This run uses the ASAP7 PDK with modified .lib files. The gates' delay, capacitance and power values were changed, so the results differ from those of the original ASAP7. The other PDK files (.lef, .gds, wire RC) are unchanged.

$ cat config.mk
export PLATFORM = asap7
export DESIGN_NAME = rr_stream_arbiter
export DESIGN_NICKNAME = d
export VERILOG_FILES = /design/src/rtl/arb_pkg.sv /design/src/rtl/rr_priority_pick.sv /design/src/rtl/rr_stream_arbiter.sv
export SDC_FILE = /design/constraint.sdc
export NUM_CORES = 1
export LEC_CHECK = 0
export ABC_CLOCK_PERIOD_IN_PS = 470
export BUFFER_PORTS_ARGS = -buffer_cell BUFx2_ASAP7_75t_R
export CAP_MARGIN = 10
export CORE_MARGIN = 2
export CORE_UTILIZATION = 33
export CORNER = TC
export CTS_CLUSTER_SIZE = 10
export DETAILED_ROUTE_END_ITERATION = 7
export SYNTH_ARGS = -nofsm -noshare
export SYNTH_HDL_FRONTEND = slang
export SYNTH_SLANG_ARGS = --single-unit
export TC_NLDM_LIB_FILES = /design/modified/asap7sc7p5t_AO_RVT_TT_nldm_211120.lib /design/modified/asap7sc7p5t_INVBUF_RVT_TT_nldm_220122.lib /design/modified/asap7sc7p5t_OA_RVT_TT_nldm_211120.lib /design/modified/asap7sc7p5t_SIMPLE_RVT_TT_nldm_211120.lib /design/modified/asap7sc7p5t_SEQ_RVT_TT_nldm_220123.lib
$ cat constraint.sdc
# times in ps, capacitances in fF
create_clock -name clk -period 470 [get_ports clk]
set_input_delay 94 -clock clk [delete_from_list [all_inputs] [get_ports clk]]
set_output_delay 94 -clock clk [all_outputs]
set_load 0.5 [all_outputs]
$ cat src/rtl/arb_pkg.sv
// Shared arbitration types and helpers.
// Holds stage state enum, MAX_REQ bound and rr_pick.
package arb_pkg;

    localparam int MAX_REQ = 8;

    typedef enum logic {
        EMPTY = 1'b0,
        FULL  = 1'b1
    } stage_state_t;

    // Round-robin pick over the first n requesters.
    // Scan starts just after 'last' and wraps; returns one-hot winner,
    // or all zeros when nothing is valid.
    function automatic logic [MAX_REQ-1:0] rr_pick(
        input logic [MAX_REQ-1:0] valid,
        input int                 last,
        input int                 n
    );
        logic [MAX_REQ-1:0] onehot;
        logic               found;
        int                 idx;
        onehot = '0;
        found  = 1'b0;
        for (int k = 1; k <= MAX_REQ; k++) begin
            idx = last + k;
            if (idx >= n) begin
                idx = idx - n;
            end
            if (k <= n && !found && valid[idx]) begin
                onehot[idx] = 1'b1;
                found       = 1'b1;
            end
        end
        return onehot;
    endfunction

endpackage

$ cat src/rtl/rr_priority_pick.sv
// Combinational rotating-priority picker.
// Ports: valid, last_grant in; grant_onehot, grant_idx out.
module rr_priority_pick
    import arb_pkg::*;
#(
    parameter int NUM_REQ = 2,
    parameter int ID_W    = 1
) (
    input  logic [NUM_REQ-1:0] valid,
    input  logic [ID_W-1:0]    last_grant,
    output logic [NUM_REQ-1:0] grant_onehot,
    output logic [ID_W-1:0]    grant_idx
);

    always_comb begin
        grant_onehot = NUM_REQ'(rr_pick(MAX_REQ'(valid),
                                        int'(last_grant),
                                        NUM_REQ));
        grant_idx = '0;
        for (int i = 0; i < NUM_REQ; i++) begin
            if (grant_onehot[i]) begin
                grant_idx = ID_W'(i);
            end
        end
    end

endmodule

$ cat src/rtl/rr_stream_arbiter.sv
// Round-robin valid/ready arbiter feeding one registered output stage.
// Ports: clk, reset (async active-low), input_valid/ready/data per
// requester, output_valid/ready/data/id. Optional ARB_LOCK_EN adds
// input_lock to pin the grant for atomic sequences.
module rr_stream_arbiter
    import arb_pkg::*;
#(
    parameter int WIDTH   = 32,
    parameter int NUM_REQ = 2,
    parameter int ID_W    = (NUM_REQ > 1) ? $clog2(NUM_REQ) : 1
) (
    input  logic                     clk,
    input  logic                     reset,
    input  logic [NUM_REQ-1:0]       input_valid,
    output logic [NUM_REQ-1:0]       input_ready,
    input  logic [NUM_REQ*WIDTH-1:0] input_data,
`ifdef ARB_LOCK_EN
    input  logic [NUM_REQ-1:0]       input_lock,
`endif
    output logic                     output_valid,
    input  logic                     output_ready,
    output logic [WIDTH-1:0]         output_data,
    output logic [ID_W-1:0]          output_id
);

    stage_state_t         state;
    stage_state_t         state_d;
    logic [ID_W-1:0]      last_grant;
    logic [NUM_REQ-1:0]   rr_oh;
    logic [ID_W-1:0]      rr_idx;
    logic [NUM_REQ-1:0]   sel_oh;
    logic [ID_W-1:0]      sel_idx;
    logic                 can_load;
    logic                 insert;

`ifdef ARB_LOCK_EN
    logic                 pinned;
    logic [ID_W-1:0]      pin_id;
`endif

    rr_priority_pick #(
        .NUM_REQ (NUM_REQ),
        .ID_W    (ID_W)
    ) u_pick (
        .valid        (input_valid),
        .last_grant   (last_grant),
        .grant_onehot (rr_oh),
        .grant_idx    (rr_idx)
    );

    // A pinned grant holds even when the owner drops valid,
    // so other requesters cannot slip into an atomic sequence.
    always_comb begin
        sel_oh  = rr_oh;
        sel_idx = rr_idx;
`ifdef ARB_LOCK_EN
        if (pinned) begin
            sel_oh          = '0;
            sel_oh[pin_id]  = 1'b1;
            sel_idx         = pin_id;
        end
`endif
    end

    assign output_valid = (state == FULL);
    assign can_load     = (state == EMPTY) || output_ready;

    // Ready is forced low while reset is held.
    assign input_ready = (reset && can_load) ? sel_oh : '0;
    assign insert      = |(input_valid & input_ready);

    always_comb begin
        state_d = state;
        unique case (state)
            EMPTY: begin
                if (insert) begin
                    state_d = FULL;
                end
            end
            FULL: begin
                if (!insert && output_ready) begin
                    state_d = EMPTY;
                end
            end
            default: state_d = EMPTY;
        endcase
    end

    always_ff @(posedge clk or negedge reset) begin
        if (!reset) begin
            state <= EMPTY;
        end else begin
            state <= state_d;
        end
    end

    // Priority only rotates on an accepted transfer.
    always_ff @(posedge clk or negedge reset) begin
        if (!reset) begin
            output_data <= '0;
            output_id   <= '0;
            last_grant  <= ID_W'(NUM_REQ - 1);
        end else if (insert) begin
            output_data <= input_data[int'(sel_idx)*WIDTH +: WIDTH];
            output_id   <= sel_idx;
            last_grant  <= sel_idx;
        end
    end

`ifdef ARB_LOCK_EN
    always_ff @(posedge clk or negedge reset) begin
        if (!reset) begin
            pinned <= 1'b0;
            pin_id <= '0;
        end else if (insert) begin
            pinned <= input_lock[sel_idx];
            pin_id <= sel_idx;
        end
    end
`endif

endmodule
$ cat asap7_excerpts/config.mk
# Some lines of asap7/config.mk
# The design's config.mk overrides what is set with ?=.
export DONT_USE_CELLS          = *x1p*_ASAP7* *xp*_ASAP7*
export DONT_USE_CELLS          += SDF* ICG*
export IO_PLACER_H             ?= M4
export IO_PLACER_V             ?= M5
export MIN_ROUTING_LAYER       ?= M2
export MIN_CLK_ROUTING_LAYER   ?= M4
export MAX_ROUTING_LAYER       ?= M7
$ cat asap7_excerpts/tech.lef
# Some lines of asap7/lef/asap7_tech_1x_201209.lef
LAYER M1
  TYPE ROUTING ;
  DIRECTION VERTICAL ;
  PITCH 0.036 ;
  WIDTH 0.018 ;
END M1
LAYER M2
  TYPE ROUTING ;
  DIRECTION HORIZONTAL ;
  WIDTH 0.018 ;
  PITCH 0.045 0.036 ;
END M2
LAYER M3
  TYPE ROUTING ;
  DIRECTION VERTICAL ;
  PITCH 0.036 ;
  WIDTH 0.018 ;
END M3
LAYER M4
  TYPE ROUTING ;
  DIRECTION HORIZONTAL ;
  PITCH 0.048 ;
  WIDTH 0.024 ;
END M4
LAYER M5
  TYPE ROUTING ;
  DIRECTION VERTICAL ;
  PITCH 0.048 ;
  WIDTH 0.024 ;
END M5
LAYER M6
  TYPE ROUTING ;
  DIRECTION HORIZONTAL ;
  PITCH 0.064 ;
  WIDTH 0.032 ;
END M6
LAYER M7
  TYPE ROUTING ;
  DIRECTION VERTICAL ;
  PITCH 0.064 ;
  WIDTH 0.032 ;
  TYPE ROUTING ;
  DIRECTION VERTICAL ;
END M7
# Some lines of asap7/lef/asap7sc7p5t_28_R_1x_220121a.lef
SITE asap7sc7p5t
  CLASS CORE ;
  SIZE 0.054 BY 0.270 ;
END asap7sc7p5t
$ cat asap7_excerpts/setRC.tcl
# Some lines of asap7/setRC.tcl
# kohm/um and fF/um, for estimates until the routed wires are extracted.
set_layer_rc -layer M2 -resistance 4.62311E-02 -capacitance 1.84542E-01
set_layer_rc -layer M3 -resistance 3.63251E-02 -capacitance 1.53955E-01
set_layer_rc -layer M4 -resistance 2.03083E-02 -capacitance 1.89434E-01
set_layer_rc -layer M5 -resistance 1.93005E-02 -capacitance 1.71593E-01
set_layer_rc -layer M6 -resistance 1.18619E-02 -capacitance 1.76146E-01
set_layer_rc -layer M7 -resistance 1.25311E-02 -capacitance 1.47030E-01
set_wire_rc -signal -resistance 3.23151E-02 -capacitance 1.73323E-01
set_wire_rc -clock -resistance 5.13971E-02 -capacitance 1.44549E-01
$ cat asap7_excerpts/modified/cells.lib
/* modified .lib: these are not the original PDK's values */
/* An excerpt, not the whole library; the values are the modified ones that the flow read. It holds,
   for a selection of cell families, the type with the most total area after synthesis of run 1.
   Some cells of the worst setup path after synthesis of run 1 are included. Delay tables are given
   for some arcs of that path, cut to the rows and columns near its slews and loads. Further tables
   are examples, with their first few index points only. All files have the units and conditions of
   the first. Other cells, attributes and tables are omitted. */
/* /design/modified/asap7sc7p5t_AO_RVT_TT_nldm_211120.lib (modified) */
library (asap7sc7p5t_AO_RVT_TT_nldm_211120) {
  delay_model : table_lookup;
  capacitive_load_unit (1,ff);
  leakage_power_unit : "1pW";
  time_unit : "1ps";
  voltage_unit : "1V";
  input_threshold_pct_fall : 50;
  input_threshold_pct_rise : 50;
  nom_voltage : 0.7;
  output_threshold_pct_fall : 50;
  output_threshold_pct_rise : 50;
  slew_lower_threshold_pct_fall : 10;
  slew_lower_threshold_pct_rise : 10;
  slew_upper_threshold_pct_fall : 90;
  slew_upper_threshold_pct_rise : 90;
  lu_table_template (delay_template_7x7_x1) {
    variable_1 : input_net_transition;
    variable_2 : total_output_net_capacitance;
  }
  cell (AOI21x1_ASAP7_75t_R) {
    area : 0.11664;
    leakage_power () {
      value : 110.454;
    }
    pin (Y) {
      direction : output;
      function : "(!A1 * !B) + (!A2 * !B)";
      timing () {
        related_pin : "A1";
        timing_sense : negative_unate;
        timing_type : combinational;
        cell_rise (delay_template_7x7_x1) {
          index_1 ("5, 10, 20");
          index_2 ("0.36, 0.72, 1.44");
          values ( \
            "8.55295, 10.1525, 13.2259", \
            "9.85847, 11.4428, 14.5346", \
            "11.8064, 13.7136, 17.1495" \
          );
        }
      }
    }
    pin (A1) {
      direction : input;
      capacitance : 1.04577;
    }
    pin (A2) {
      direction : input;
      capacitance : 0.905492;
    }
    pin (B) {
      direction : input;
      capacitance : 1.06631;
    }
  }
}
/* /design/modified/asap7sc7p5t_INVBUF_RVT_TT_nldm_220122.lib (modified) */
library (asap7sc7p5t_INVBUF_RVT_TT_nldm_211120) {
  lu_table_template (delay_template_7x7_x1) {
    variable_1 : input_net_transition;
    variable_2 : total_output_net_capacitance;
  }
  cell (BUFx2_ASAP7_75t_R) {
    area : 0.0729;
    leakage_power () {
      value : 166.44;
    }
    pin (Y) {
      direction : output;
      function : "A";
      timing () {
        related_pin : "A";
        timing_sense : positive_unate;
        timing_type : combinational;
        cell_rise (delay_template_7x7_x1) {
          index_1 ("20, 40");
          index_2 ("2.88, 5.76, 11.52");
          values ( \
            "31.8938, 39.4189, 53.7999", \
            "38.8, 46.4036, 60.8461" \
          );
        }
      }
    }
    pin (A) {
      direction : input;
      capacitance : 0.502222;
    }
  }
  cell (BUFx6f_ASAP7_75t_R) {
    area : 0.1458;
    pin (Y) {
      direction : output;
      function : "A";
      timing () {
        related_pin : "A";
        timing_sense : positive_unate;
        timing_type : combinational;
        cell_fall (delay_template_7x7_x1) {
          index_1 ("5, 10, 20");
          index_2 ("2.88, 5.76");
          values ( \
            "19.8197, 22.6304", \
            "22.1073, 24.9202", \
            "26.5755, 29.3486" \
          );
        }
      }
    }
    pin (A) {
      direction : input;
      capacitance : 1.1307;
    }
  }
  cell (INVx1_ASAP7_75t_R) {
    area : 0.04374;
    leakage_power () {
      value : 49.1124;
    }
    pin (Y) {
      direction : output;
      function : "!A";
      timing () {
        related_pin : "A";
        timing_sense : negative_unate;
        timing_type : combinational;
        cell_rise (delay_template_7x7_x1) {
          index_1 ("10, 20, 40");
          index_2 ("1.44, 2.88, 5.76");
          values ( \
            "10.9189, 16.2741, 27.0137", \
            "14.3525, 19.8947, 30.51", \
            "19.4567, 26.5419, 37.5642" \
          );
        }
      }
    }
    pin (A) {
      direction : input;
      capacitance : 0.595131;
    }
  }
}
/* /design/modified/asap7sc7p5t_OA_RVT_TT_nldm_211120.lib (modified) */
library (asap7sc7p5t_OA_RVT_TT_nldm_211120) {
  lu_table_template (delay_template_7x7_x1) {
    variable_1 : input_net_transition;
    variable_2 : total_output_net_capacitance;
  }
  power_lut_template (power_template_7x7_x1) {
    variable_1 : input_transition_time;
    variable_2 : total_output_net_capacitance;
  }
  cell (OA211x2_ASAP7_75t_R) {
    area : 0.11664;
    leakage_power () {
      value : 201.226;
    }
    pin (Y) {
      direction : output;
      function : "(A1 * B * C) + (A2 * B * C)";
      internal_power () {
        related_pin : "C";
        when : "(!A1 * A2 * B)";
        rise_power (power_template_7x7_x1) {
          index_1 ("5, 10");
          index_2 ("1.44, 2.88");
          values ( \
            "0.124067, 0.128142", \
            "0.122767, 0.126934" \
          );
        }
      }
    }
    pin (A1) {
      direction : input;
      capacitance : 0.429521;
    }
    pin (A2) {
      direction : input;
      capacitance : 0.454879;
    }
    pin (B) {
      direction : input;
      capacitance : 0.346555;
    }
    pin (C) {
      direction : input;
      capacitance : 0.35592;
    }
  }
  cell (OA21x2_ASAP7_75t_R) {
    area : 0.10206;
    pin (Y) {
      direction : output;
      function : "(A1 * B) + (A2 * B)";
      timing () {
        related_pin : "A2";
        timing_sense : positive_unate;
        timing_type : combinational;
        cell_rise (delay_template_7x7_x1) {
          index_1 ("20, 40");
          index_2 ("1.44, 2.88, 5.76");
          values ( \
            "32.8568, 37.7135, 46.0369", \
            "39.8998, 44.8231, 53.2084" \
          );
        }
      }
    }
    pin (A1) {
      direction : input;
      capacitance : 0.488122;
    }
    pin (A2) {
      direction : input;
      capacitance : 0.514704;
    }
    pin (B) {
      direction : input;
      capacitance : 0.503936;
    }
  }
}
/* /design/modified/asap7sc7p5t_SIMPLE_RVT_TT_nldm_211120.lib (modified) */
library (asap7sc7p5t_SIMPLE_RVT_TT_nldm_211120) {
  lu_table_template (delay_template_7x7_x1) {
    variable_1 : input_net_transition;
    variable_2 : total_output_net_capacitance;
  }
  power_lut_template (power_template_7x7_x1) {
    variable_1 : input_transition_time;
    variable_2 : total_output_net_capacitance;
  }
  cell (AND2x2_ASAP7_75t_R) {
    area : 0.08748;
    pin (Y) {
      direction : output;
      function : "(A * B)";
      timing () {
        related_pin : "B";
        timing_sense : positive_unate;
        timing_type : combinational;
        cell_rise (delay_template_7x7_x1) {
          index_1 ("5, 10, 20");
          index_2 ("1.44, 2.88");
          values ( \
            "18.2242, 21.6197", \
            "19.7795, 23.1686", \
            "22.6447, 26.0088" \
          );
        }
      }
    }
    pin (A) {
      direction : input;
      capacitance : 0.43016;
    }
    pin (B) {
      direction : input;
      capacitance : 0.468427;
    }
  }
  cell (AND3x1_ASAP7_75t_R) {
    area : 0.08748;
    leakage_power () {
      value : 94.7144;
    }
    pin (Y) {
      direction : output;
      function : "(A * B * C)";
    }
    pin (A) {
      direction : input;
      capacitance : 0.524882;
    }
    pin (B) {
      direction : input;
      capacitance : 0.492183;
    }
    pin (C) {
      direction : input;
      capacitance : 0.491538;
    }
  }
  cell (NAND2x2_ASAP7_75t_R) {
    area : 0.1458;
    leakage_power () {
      value : 224.439;
    }
    pin (Y) {
      direction : output;
      function : "(!A) + (!B)";
      timing () {
        related_pin : "A";
        timing_sense : negative_unate;
        timing_type : combinational;
        cell_rise (delay_template_7x7_x1) {
          index_1 ("5, 10");
          index_2 ("1.44, 2.88");
          values ( \
            "15.462, 20.0161", \
            "18.0023, 22.4943" \
          );
        }
      }
    }
    pin (A) {
      direction : input;
      capacitance : 1.34543;
    }
    pin (B) {
      direction : input;
      capacitance : 1.42766;
    }
  }
  cell (OR2x2_ASAP7_75t_R) {
    area : 0.08748;
    leakage_power () {
      value : 130.662;
    }
    pin (Y) {
      direction : output;
      function : "(A) + (B)";
      timing () {
        related_pin : "A";
        timing_sense : positive_unate;
        timing_type : combinational;
        cell_rise (delay_template_7x7_x1) {
          index_1 ("5, 10, 20");
          index_2 ("1.44, 2.88, 5.76");
          values ( \
            "25.7923, 30.4954, 38.9085", \
            "28.2516, 32.9769, 41.3939", \
            "32.9458, 37.6101, 46.0237" \
          );
        }
      }
      internal_power () {
        related_pin : "B";
        rise_power (power_template_7x7_x1) {
          index_1 ("5, 10");
          index_2 ("1.44, 2.88");
          values ( \
            "0.178066, 0.187146", \
            "0.174019, 0.183031" \
          );
        }
      }
    }
    pin (A) {
      direction : input;
      capacitance : 0.486448;
    }
    pin (B) {
      direction : input;
      capacitance : 0.499933;
    }
  }
  cell (TIEHIx1_ASAP7_75t_R) {
    area : 0.04374;
    leakage_power () {
      value : 0.99959;
    }
    pin (H) {
      direction : output;
      function : "1";
    }
  }
}
/* /design/modified/asap7sc7p5t_SEQ_RVT_TT_nldm_220123.lib (modified) */
library (asap7sc7p5t_SEQ_RVT_TT_nldm_220123) {
  lu_table_template (delay_template_7x7) {
    variable_1 : input_net_transition;
    variable_2 : total_output_net_capacitance;
  }
  power_lut_template (passive_power_template_7x1) {
    variable_1 : input_transition_time;
  }
  cell (DFFASRHQNx1_ASAP7_75t_R) {
    area : 0.37908;
    leakage_power () {
      value : 311.639;
    }
    pin (QN) {
      direction : output;
      function : "IQN";
      timing () {
        related_pin : "CLK";
        timing_sense : non_unate;
        timing_type : rising_edge;
        cell_rise (delay_template_7x7) {
          index_1 ("5, 10, 20");
          index_2 ("0.72, 1.44, 2.88");
          values ( \
            "65.6461, 72.2849, 83.202", \
            "67.8537, 74.4904, 85.4149", \
            "72.1486, 78.8074, 89.7202" \
          );
        }
      }
    }
    pin (CLK) {
      direction : input;
      capacitance : 0.333287;
      internal_power () {
        when : "(!D * !RESETN * !SETN * !QN)";
        rise_power (passive_power_template_7x1) {
          index_1 ("5, 10, 20");
          values ( \
            "0.245653, 0.242979, 0.23849" \
          );
        }
      }
    }
    pin (D) {
      direction : input;
      capacitance : 0.404409;
    }
    pin (RESETN) {
      direction : input;
      capacitance : 0.532649;
    }
    pin (SETN) {
      direction : input;
      capacitance : 0.777204;
    }
    ff (IQN,IQNN) {
      clear : "!SETN";
      clocked_on : "CLK";
      next_state : "!D";
      preset : "!RESETN";
    }
  }
}
(results with the modified .lib)
==> Cells and area after synthesis of run 1, for the excerpt's cell types <==
{ "synth_cell_usage": {"columns": ["cell", "n", "total_area_um2"], "rows": [
  ["DFFASRHQNx1", 35, 13.268],
  ["OA211x2", 64, 7.465],
  ["OR2x2", 33, 2.887],
  ["INVx1", 36, 1.575],
  ["BUFx2", 18, 1.312],
  ["BUFx6f", 6, 0.875],
  ["AOI21x1", 2, 0.233],
  ["OA21x2", 2, 0.204],
  ["AND3x1", 2, 0.175],
  ["NAND2x2", 1, 0.146],
  ["AND2x2", 1, 0.087],
  ["TIEHIx1", 1, 0.044],
  ["other types (5)", 39, 7.815],
  ["all cells", 240, 36.086]
]} }

==> Slew, load and delay along the worst setup path after synthesis of run 1 <==
No wires, ideal clock.
{ "synth_launch": {"kind": "input-to-output", "input_arrival_ps": 94.0} }
{ "synth_path_arcs": {"columns": ["cell", "arc", "edge_in_out", "in_slew_ps", "fanout", "load_cap_fF", "cell_delay_ps"], "rows": [
  ["BUFx6f", "A to Y", "fall to fall", 0.0, 10, 5.21, 19.8],
  ["INVx1", "A to Y", "fall to rise", 13.3, 6, 2.87, 17.4],
  ["BUFx2", "A to Y", "rise to rise", 26.3, 10, 4.61, 38.6],
  ["OA21x2", "A2 to Y", "rise to rise", 30.3, 2, 1.00, 35.0],
  ["AND2x2", "B to Y", "rise to rise", 14.3, 1, 0.50, 18.8]
]} }
{ "synth_path_end": {"arrival_time_ps": 223.6, "required_ps": 376.0, "path_slack_ps": 152.4} }

(results with the modified .lib)
==> results of run 1 <==
worst max-delay path, cell delays in order (launching register included):
cell and delay [ps]:
DFFASRHQNx1 89, BUFx3 65, OA21x2 52, AND2x2 20, BUFx2 21
final timing paths:
| kind | end | slack [ps] | cells after the start |
|---|---|---|---|
| worst max-delay path | input_ready[1] | 62 | 4 |
| worst min-delay path | output_valid | 26 | 2 |
| worst max register to register | output_data[5] | 149 | 3 |
| worst min register to register | output_valid | 81 | 1 |
| max in group asynchronous | last_grant | 328 | 3 |
| min in group clk | output_valid | 37 | 2 |
final cells by class:
cell class | count | area (um2)
repair buffers | 113 | 8.35
inverters | 36 | 1.57
well taps | 76 | 2.22
fillers | 571 | 60.0
flip-flops and latches | 35 | 13.3
tie cells | 35 | 1.53
multi-input cells | 141 | 18.7
clock buffers | 8 | 0.714
synth_stat cells:
| library cell | n | share of area |
|---|---|---|
| OA221x2 | 1 | 0.0065 |
| INVx1 | 36 | 0.044 |
| BUFx6f | 6 | 0.024 |
| OR2x2 | 33 | 0.080 |
| NAND2x2 | 1 | 0.0040 |
| OA211x2 | 64 | 0.21 |
| AOI21x1 | 2 | 0.0065 |
| OA21x2 | 2 | 0.0057 |
| BUFx3 | 3 | 0.0073 |
| AND2x2 | 1 | 0.0024 |
| DFFASRHQNx1 | 35 | 0.37 |
| OA31x2 | 32 | 0.19 |
| AND3x1 | 2 | 0.0048 |
| BUFx2 | 18 | 0.036 |
| AO21x1 | 1 | 0.0024 |
| TIEHIx1 | 1 | 0.0012 |
| OAI21x1 | 2 | 0.0065 |
layer usage:
metal,vias up,part of all wire,GRT usage
M6,0,0,0
M3,190,0.46,0.108
M7,-,0,0
M5,0,0.092,0.0321
M1,1078,-,-
M4,66,0.11,0.0269
M2,1465,0.33,0.105
flip-flops by register name, indices dropped and copies added, names as in the netlist:
register,count
last_grant,1
output_data,32
output_id,1
output_valid,1
power groups by stage:
stage               Clock, mW  Sequential, mW  Combinational, mW
finish                 0.0405           0.101              0.112
floorplan                   0           0.104             0.0813
detailed placement          0           0.104              0.114
CTS                    0.0419           0.102              0.115
global placement            0           0.104              0.114
global route           0.0453           0.102              0.121
cell families after synthesis:
logic type | share of synthesized area
buffers and inverters | 0.112
flip-flops | 0.368
AND/OR/NAND/NOR | 0.0913
AO/OA/AOI/OAI | 0.428
other | 0.00121
per-stage QoR:
step	setup WS, ps	cells	hold WS, ps	instance area (um2)	utilization
3_3_place_gp	97.4	435	82.6	45.6	0.429
2_1_floorplan	152	274	59.9	37.6	-
5_1_grt	42.4	444	17.9	46.4	0.436
4_1_cts	56.4	443	2.34	46.3	0.436
6_report	62.1	444	25.7	46.4	0.436
3_5_place_dp	94.7	435	83.7	45.6	0.429
cell usage in the layout (no fill, tap or decap):
master / count
DFFASRHQNx1: 35
OR2x2: 33
BUFx2: 110
OA211x2: 64
BUFx4f: 3
AOI21x1: 2
AND2x2: 1
AND3x1: 2
AO21x1: 1
INVx1: 36
OA31x2: 32
BUFx3: 8
OA21x2: 2
TIEHIx1: 35
NAND2x2: 1
OA221x2: 1
OAI21x1: 2
==> reports/metrics.yaml, run 1 <==
placement:
  hpwl_um: 736
  place_congestion: 0.535
  portBuffers: 104
critical_path:
  critPathArrivalTime_ps: 314
  crit_path_end_kind: "output port"
  start_kind: "flip-flop"
  crit_start: "last_grant"
  path_max_fanout: 35
  critPathRequiredTime_ps: 376
  critPathKind: "reg2out"
  r2r-start: "output_valid"
power_and_ir_drop:
  p_switching_uw: 82.3
  p_int_uw: 172
  ir_drop_uv: 2120
  cellPowerDensity_mw_per_mm2: 5480
  cellLeakagePower_nw: 35.1
  p_sw_frac: 0.324
  clkPwrFrac: 0.159
  seqPwrFrac: 0.399
  p_comb_frac: 0.442
  power_uw: 254
timing:
  setup_viol: 0
  fmax_ghz: 2.45
  rsz0062_at_grt: "false"
  maxSlewHeadroom: 0.421
  period_share: 0.868
  finalSetupTns_ps: 0
  tightestPinTransition_ps: 185
  period_minus_slack_ps: 408
  finalMaxSlewViolations: 0
  hold_violations: 0
  skew_ps: 6.74
floorplanning:
  ios: 105
  die_h_um: 14.5
  rows: 38
  core_area_um2: 106
  die_area_um2: 209
  fp.dieW_um: 14.5
  initial_utilization: 0.339
job:
  max_cap_viol_count: 0
drt:
  post-route-drc-count: 0
  wl_um: 969
  viasPerCell: 6.30
  drtIter0Drc: 66
  drt-m2-wl_um: 324
  wl_m3_um: 449
  routedWlPerCell_um: 2.18
  wl_m4_um: 105
  ant_nets: 0
  firstDrtPassIters: 4
  dr_total_vias: 2799
global_route:
  grt_pass1_vias: 2684
  grt_max_degree: 36
  track_usage: 0.0554
  grt_overflow: 0
  grt_pass1_wl_mm: 1.48
clock_tree:
  cts-root-buf: "BUFx2"
  clk_latency_ps: 64
  numCtsBuffers: 5
  cts.clk_slew.worst_paths_ps: 36
  hold_buffers: 0
  post_cts.repair.setup_buffers: 0
  post_cts_resized: 0
  cts.sinks: 35
  clk_path_buf_depth: 2
  tritoncts: "done"
  cts_htree_levels: 2
yosys:
  netlist_area_um2: 36.1
  syn_inst: 240
  ys_seq_area_frac: 0.368
  synth_seq_cells: 35
  avgSynthCellArea_um2: 0.150
  synthDistinctLibCells: 17
  yosys_warnings: 1
min_path:
  min_path_type: "in2async"
run_status:
  status: "completed"
cells_and_area:
  final_nets: 436
  n_antenna_cell: 0
  drive_gt1_frac: 0.693
  area_delta_synth_final_pct: 28.6
(Power assumes the default switching activity.)
==> run 2, diff against run 1 <==
==> constraint.sdc (replaced) <==
# times in ps, capacitances in fF
create_clock -name clk -period 470 [get_ports clk]
set_input_delay 47 -clock clk [delete_from_list [all_inputs] [get_ports clk]]
set_output_delay 47 -clock clk [all_outputs]
set_load 0.5 [all_outputs]
(results with the modified .lib)
==> run 2 against run 1 <==
Net effect: sequential share of layout area is 0.15 points higher; flip-flop and latch count stayed put; clock power shrank 17%; cell count decreased by 0.23%; sequential power is essentially flat; utilization is 0.23 points lower; non-clock buffer count fell by 1.
==> reports/metrics.yaml, run 2 (same netlist as run 1, synthesis figures left out) <==
drt:
  dr_total_vias: 2776
  ant_nets: 0
  post-route-drc-count: 0
  wl_um: 970
  viasPerCell: 6.27
  firstDrtPassIters: 3
  drtIter0Drc: 41
  routedWlPerCell_um: 2.19
placement:
  place_congestion: 0.534
  hpwl_um: 749
  portBuffers: 104
  placed_cells: 432
  pre_cts_ws_ps: 88.9
timing:
  tightestPinTransition_ps: 179
  hold_violations: 0
  skew_ps: 5.05
  setup_viol: 0
  maxSlewHeadroom: 0.440
  finalSetupTns_ps: 0
  period_minus_slack_ps: 359
  final.setup.worst_slack_ps: 111
  period_share: 0.764
  rsz0062_at_grt: "false"
  finalMaxSlewViolations: 0
  fmax_ghz: 2.78
critical_path:
  path_max_fanout: 35
  start_kind: "flip-flop"
  reg2regPathDepth: 4
  crit_path_end_kind: "output port"
  critPathArrivalTime_ps: 312
  r2r-end: "output_data[29]"
  critPathRequiredTime_ps: 423
  reg2reg_setup_slack_ps: 115
  critPathKind: "reg2out"
  r2r-start: "output_valid"
floorplanning:
  die_h_um: 14.5
  fp.dieW_um: 14.5
  initial_utilization: 0.339
  ios: 105
  die_area_um2: 209
  core_area_um2: 106
  rows: 38
clock_tree:
  numCtsBuffers: 5
  cts_htree_levels: 2
  post_cts_resized: 0
  cts.sinks: 35
  clk_path_buf_depth: 2
  cts-root-buf: "BUFx2"
  tritoncts: "done"
  clk_latency_ps: 63
  cts.clk_slew.worst_paths_ps: 34
min_path:
  hold_path_end: "output_valid"
  min_path_type: "in2reg"
  min_from: "output_ready"
  whs_path_depth: 3
global_route:
  track_usage: 0.0557
  grt_pass1_wl_mm: 1.48
  grt_max_degree: 36
  grt_pass1_vias: 2737
  grt_overflow: 0
run_status:
  status: "completed"
cells_and_area:
  area_delta_synth_final_pct: 27.9
  final_nets: 435
  largest-register: "output_data"
  drive_gt1_frac: 0.687
  final_cell_mix: "113 x BUFx2, 64 x OA211x2, 38 x INVx1"
  finish.utilization: 0.434
  mostFrequentLayoutCell: "BUFx2"
  layout.cells.non_filler: 443
  largest_reg_flops: 32
  n_antenna_cell: 0
power_and_ir_drop:
  ir_drop_uv: 1550
  cellPowerDensity_mw_per_mm2: 5350
  cellLeakagePower_nw: 34.6
job:
  max_cap_viol_count: 0
==> run 2: changes by cell type in the layout (fill, tap and decap cells not counted) <==
cell / change
BUFx2: +3
BUFx3: -4
BUFx4f: -3
BUFx6f: +1
INVx1: +2
==> run 2: per-stage QoR <==
step | power (mW) | hold WS (ps) | area, um2
global placement | 0.217 | 48.8 | 45.4
detailed placement | 0.218 | 49.0 | 45.4
finish | 0.247 | 13.0 | 46.2
CTS | 0.251 | 10.1 | 46.2
floorplan | 0.186 | 12.9 | 37.6
global route | 0.261 | 7.41 | 46.2
==> run 2: area by class of cell <==
cell class / count / area [um2]
multi-input cells: 141 / 18.7
well taps: 76 / 2.22
fillers: 594 / 60.2
clock buffers: 6 / 0.437
tie cells: 35 / 1.53
inverters: 36 / 1.57
flip-flops and latches: 35 / 13.3
repair buffers: 112 / 8.30
clock inverters: 2 / 0.0875
==> run 2: worst max-delay path by stage <==
| stage | startpoint | to | slack (ps) |
|---|---|---|---|
| 5_1_grt | last_grant | input_ready[1] | 95 |
| 2_1_floorplan | output_valid | output_data[15] | 183 |
| 3_3_place_gp | input_valid[1] | output_data[20] | 92 |
| 3_5_place_dp | input_valid[1] | output_data[17] | 89 |
| 4_1_cts | last_grant | input_ready[1] | 105 |
| 6_report | last_grant | input_ready[1] | 111 |
==> run 2: worst max-delay path, cell delays in order, from the launching register on <==
cell         delay (ps)
DFFASRHQNx1          88
BUFx3                64
OA21x2               52
AND2x2               21
BUFx2                22
==> run 2: report_power, final <==
group	leakage [nW]	switching [mW]	internal (mW)
registers	6.99	0.00602	0.0955
clock network	0.548	0.0234	0.0100
logic	27.1	0.0519	0.0601
==> run 2: what timing repair did <==
action / CTS / global route
hold buffers: 3 / 0
setup buffers: 0 / 0
hold endpoints to repair: 11 / 0
==> run 2: routing by layer <==
layer | track usage | share of wire | wire [um] | vias up
M7 | 0 | 0 | 0 | -
M5 | 0.0344 | 0.096 | 93 | 0
M4 | 0.0252 | 0.092 | 89 | 68
M6 | 0 | 0 | 0 | 0
M3 | 0.110 | 0.47 | 452 | 172
M2 | 0.105 | 0.35 | 335 | 1460
M1 | - | - | - | 1076
==> run 3, diff against run 2 <==
Settings changed: ABC_AREA set to 1, ABC_CLOCK_PERIOD_IN_PS 470 to 290.
Clock period 470 ps to 290 ps, I/O delays scaled along.
(results with the modified .lib)
==> run 3 against run 2 <==
Net effect: die area grew 8.6%; combinational power grew to 3.1 times the previous value; utilization grew 5.6 points; flip-flop and latch count is the same; clock skew is 1.7 ps lower; synthesized area grew 12%; first-iteration DRC count shrank 32%; register-to-register slack worse by 110 ps; final area up 26%; global-route usage decreased by 0.073 points; synthesized cell count is 26% higher; largest cell class unchanged; largest power group unchanged.
==> reports/metrics.yaml, run 3 <==
run_status:
  status: "completed"
drt:
  post-route-drc-count: 0
  wl_mm: 1.04
  routedWlPerCell_um: 1.75
  dr_total_vias: 3125
  firstDrtPassIters: 2
  viasPerCell: 5.24
  ant_nets: 0
  drtIter0Drc: 28
cells_and_area:
  largest-register: "output_data"
  finish.utilization: 0.490
  seq_area_um2: 13.3
  area_delta_synth_final_pct: 43.5
  final_cell_mix: "170 x BUFx2, 126 x NOR2x1, 65 x NOR3x1"
  largest_reg_flops: 32
  drive_gt1_frac: 0.417
  n_antenna_cell: 0
  multiInputGateArea_um2: 23.8
  stdcell_area_um2: 58.0
  final_nets: 584
  layout.cells.non_filler: 596
  mostFrequentLayoutCell: "BUFx2"
  filler_cell_count: 678
yosys:
  synth_seq_cells: 35
  ys_top_cells_by_area: "DFFASRHQNx1 33%, NOR2x1 27%, NOR3x1 26%"
  netlist_area_um2: 40.4
  yosys_warnings: 1
  syn_inst: 303
  yosysMostFrequentCell: "NOR2x1"
  yosys.area.top_type: "DFFASRHQNx1"
  synthDistinctLibCells: 10
  synth_flop_cell: "DFFASRHQNx1"
  yosys.area.top_type_share: 0.328
  ys_seq_area_frac: 0.328
  synth-async-reset-ratio: 1.00
  netlist_top_cells_count: "126 x NOR2x1, 65 x NOR3x1, 42 x INVx1"
  avgSynthCellArea_um2: 0.133
critical_path:
  crit_top_cell: "NOR2x2"
  cp_cell_sequence: "INVx1 > NOR2x2 > NOR2x1 > INVx2 > NOR2x2 > BUFx12f > BUFx6f"
  start_kind: "flip-flop"
  reg2regPathDepth: 9
  r2r-end: "output_data[24]"
  r2r-start: "last_grant"
  path_max_fanout: 4
  crit_slowest_cell: "DFFASRHQNx1"
  max_stage_delay_ps: 82
  crit_path_end_kind: "output port"
  critPathRequiredTime_ps: 261
  reg2reg_setup_slack_ps: 10
  critPathKind: "reg2out"
  critPathArrivalTime_ps: 253
timing:
  final.setup.worst_slack_ps: 7.88
  finalSetupTns_ps: 0
  fmax_ghz: 3.54
  finalMaxSlewViolations: 0
  tightestPinTransition_ps: 108
  rsz0062_at_grt: "true"
  maxSlewHeadroom: 0.663
  period_share: 0.973
  skew_ps: 3.39
  hold_violations: 0
  whs_ps: 3.24
  period_minus_slack_ps: 282
  setup_viol: 0
min_path:
  min_from: "output_ready"
  whs_path_depth: 5
  hold_path_end: "output_valid"
  min_path_type: "in2reg"
clock_tree:
  tritoncts: "done"
  cts.sinks: 35
  cts.clk_slew.worst_paths_ps: 24
  numCtsBuffers: 5
  cts_htree_levels: 2
  clk_path_buf_depth: 2
  clk_latency_ps: 67
  cts-root-buf: "BUFx4"
floorplanning:
  fp.dieW_um: 15.1
  ios: 105
  die_h_um: 15.1
  initial_utilization: 0.341
  rows: 40
  die_area_um2: 227
  core_area_um2: 118
global_route:
  grt_max_degree: 36
  track_usage: 0.0550
  grt_overflow: 0
  grt_pass1_vias: 3081
  grt_pass1_wl_mm: 1.59
placement:
  placed_cells: 513
  pre_cts_ws_ps: 32.2
  place_congestion: 0.524
  hpwl_um: 756
  postPlaceCellArea_um2: 51.3
  portBuffers: 104
power_and_ir_drop:
  power_uw: 640
  p_switching_uw: 252
  p_comb_frac: 0.545
  clkPwrFrac: 0.110
  ir_drop_uv: 4520
  p_int_uw: 389
  cellPowerDensity_mw_per_mm2: 11000
  p_sw_frac: 0.393
  seqPwrFrac: 0.345
  cellLeakagePower_nw: 41.7
job:
  max_cap_viol_count: 0
run 3: cell types whose count changed after synthesis, sizes merged, moves of 7 or more:
cell   delta
BUF       -9
OA211    -64
OR2      -33
OA31     -32
NOR2    +141
NOR3     +65
INV       +7
run 3: kinds of logic after synthesis:
kind of cell,Yosys count,synth area share
simple gates,206,0.585
buf+inv,61,0.0855
other cells,1,0.00108
flops,35,0.328
run 3: layer usage:
metal	vias to the layer above	GRT usage	part of all wire	routed length, um
M1	1301	-	-	-
M2	1607	0.104	0.34	358
M3	143	0.116	0.50	519
M4	74	0.0205	0.074	77
M5	0	0.0280	0.083	86
M6	0	0	0	0
M7	-	0	0	0
run 3: final cells by class:
type	count	area share
multi-input combinational	207	0.410
clock inverter	1	0.00126
timing repair buffer	188	0.248
inverter	43	0.0332
tap	80	0.0402
sequential	35	0.229
clock buffer	7	0.0121
tie	35	0.0264
run 3: power groups by stage:
| stage | registers (mW) | clock network (mW) | logic, mW |
|---|---|---|---|
| 4_1_cts | 0.221 | 0.0733 | 0.355 |
| 3_5_place_dp | 0.226 | 0 | 0.329 |
| 3_3_place_gp | 0.225 | 0 | 0.327 |
| 6_report | 0.221 | 0.0701 | 0.349 |
| 2_1_floorplan | 0.224 | 0 | 0.235 |
| 5_1_grt | 0.224 | 0.0766 | 0.377 |
run 3: what timing repair did:
| item | CTS | global route |
|---|---|---|
| pin swaps | 2 | 4 |
| hold buffers | 66 | 0 |
| setup buffers | 7 | 1 |
| gates resized for setup | 6 | 6 |
| cloned | 1 | 1 |
| endpoints found under the hold margin | 67 | 0 |
| setup endpoints to repair | 2 | 28 |
run 3: worst max path at each step:
stage	start	to	slack (ps)	depth (start not counted)
global route	last_grant	input_ready[0]	-2	7
CTS	last_grant	input_ready[0]	3	7
finish	last_grant	input_ready[0]	8	7
detailed placement	last_grant	output_data[21]	32	8
floorplan	last_grant	output_data[23]	46	8
global placement	last_grant	output_data[26]	39	8
run 3: worst max-delay path, delay by kind of cell, from the launching register on:
kind | cells | cell delay [ps]
DFF | 1 | 82
buffers and inverters | 4 | 66
and+or+nand+nor | 3 | 36
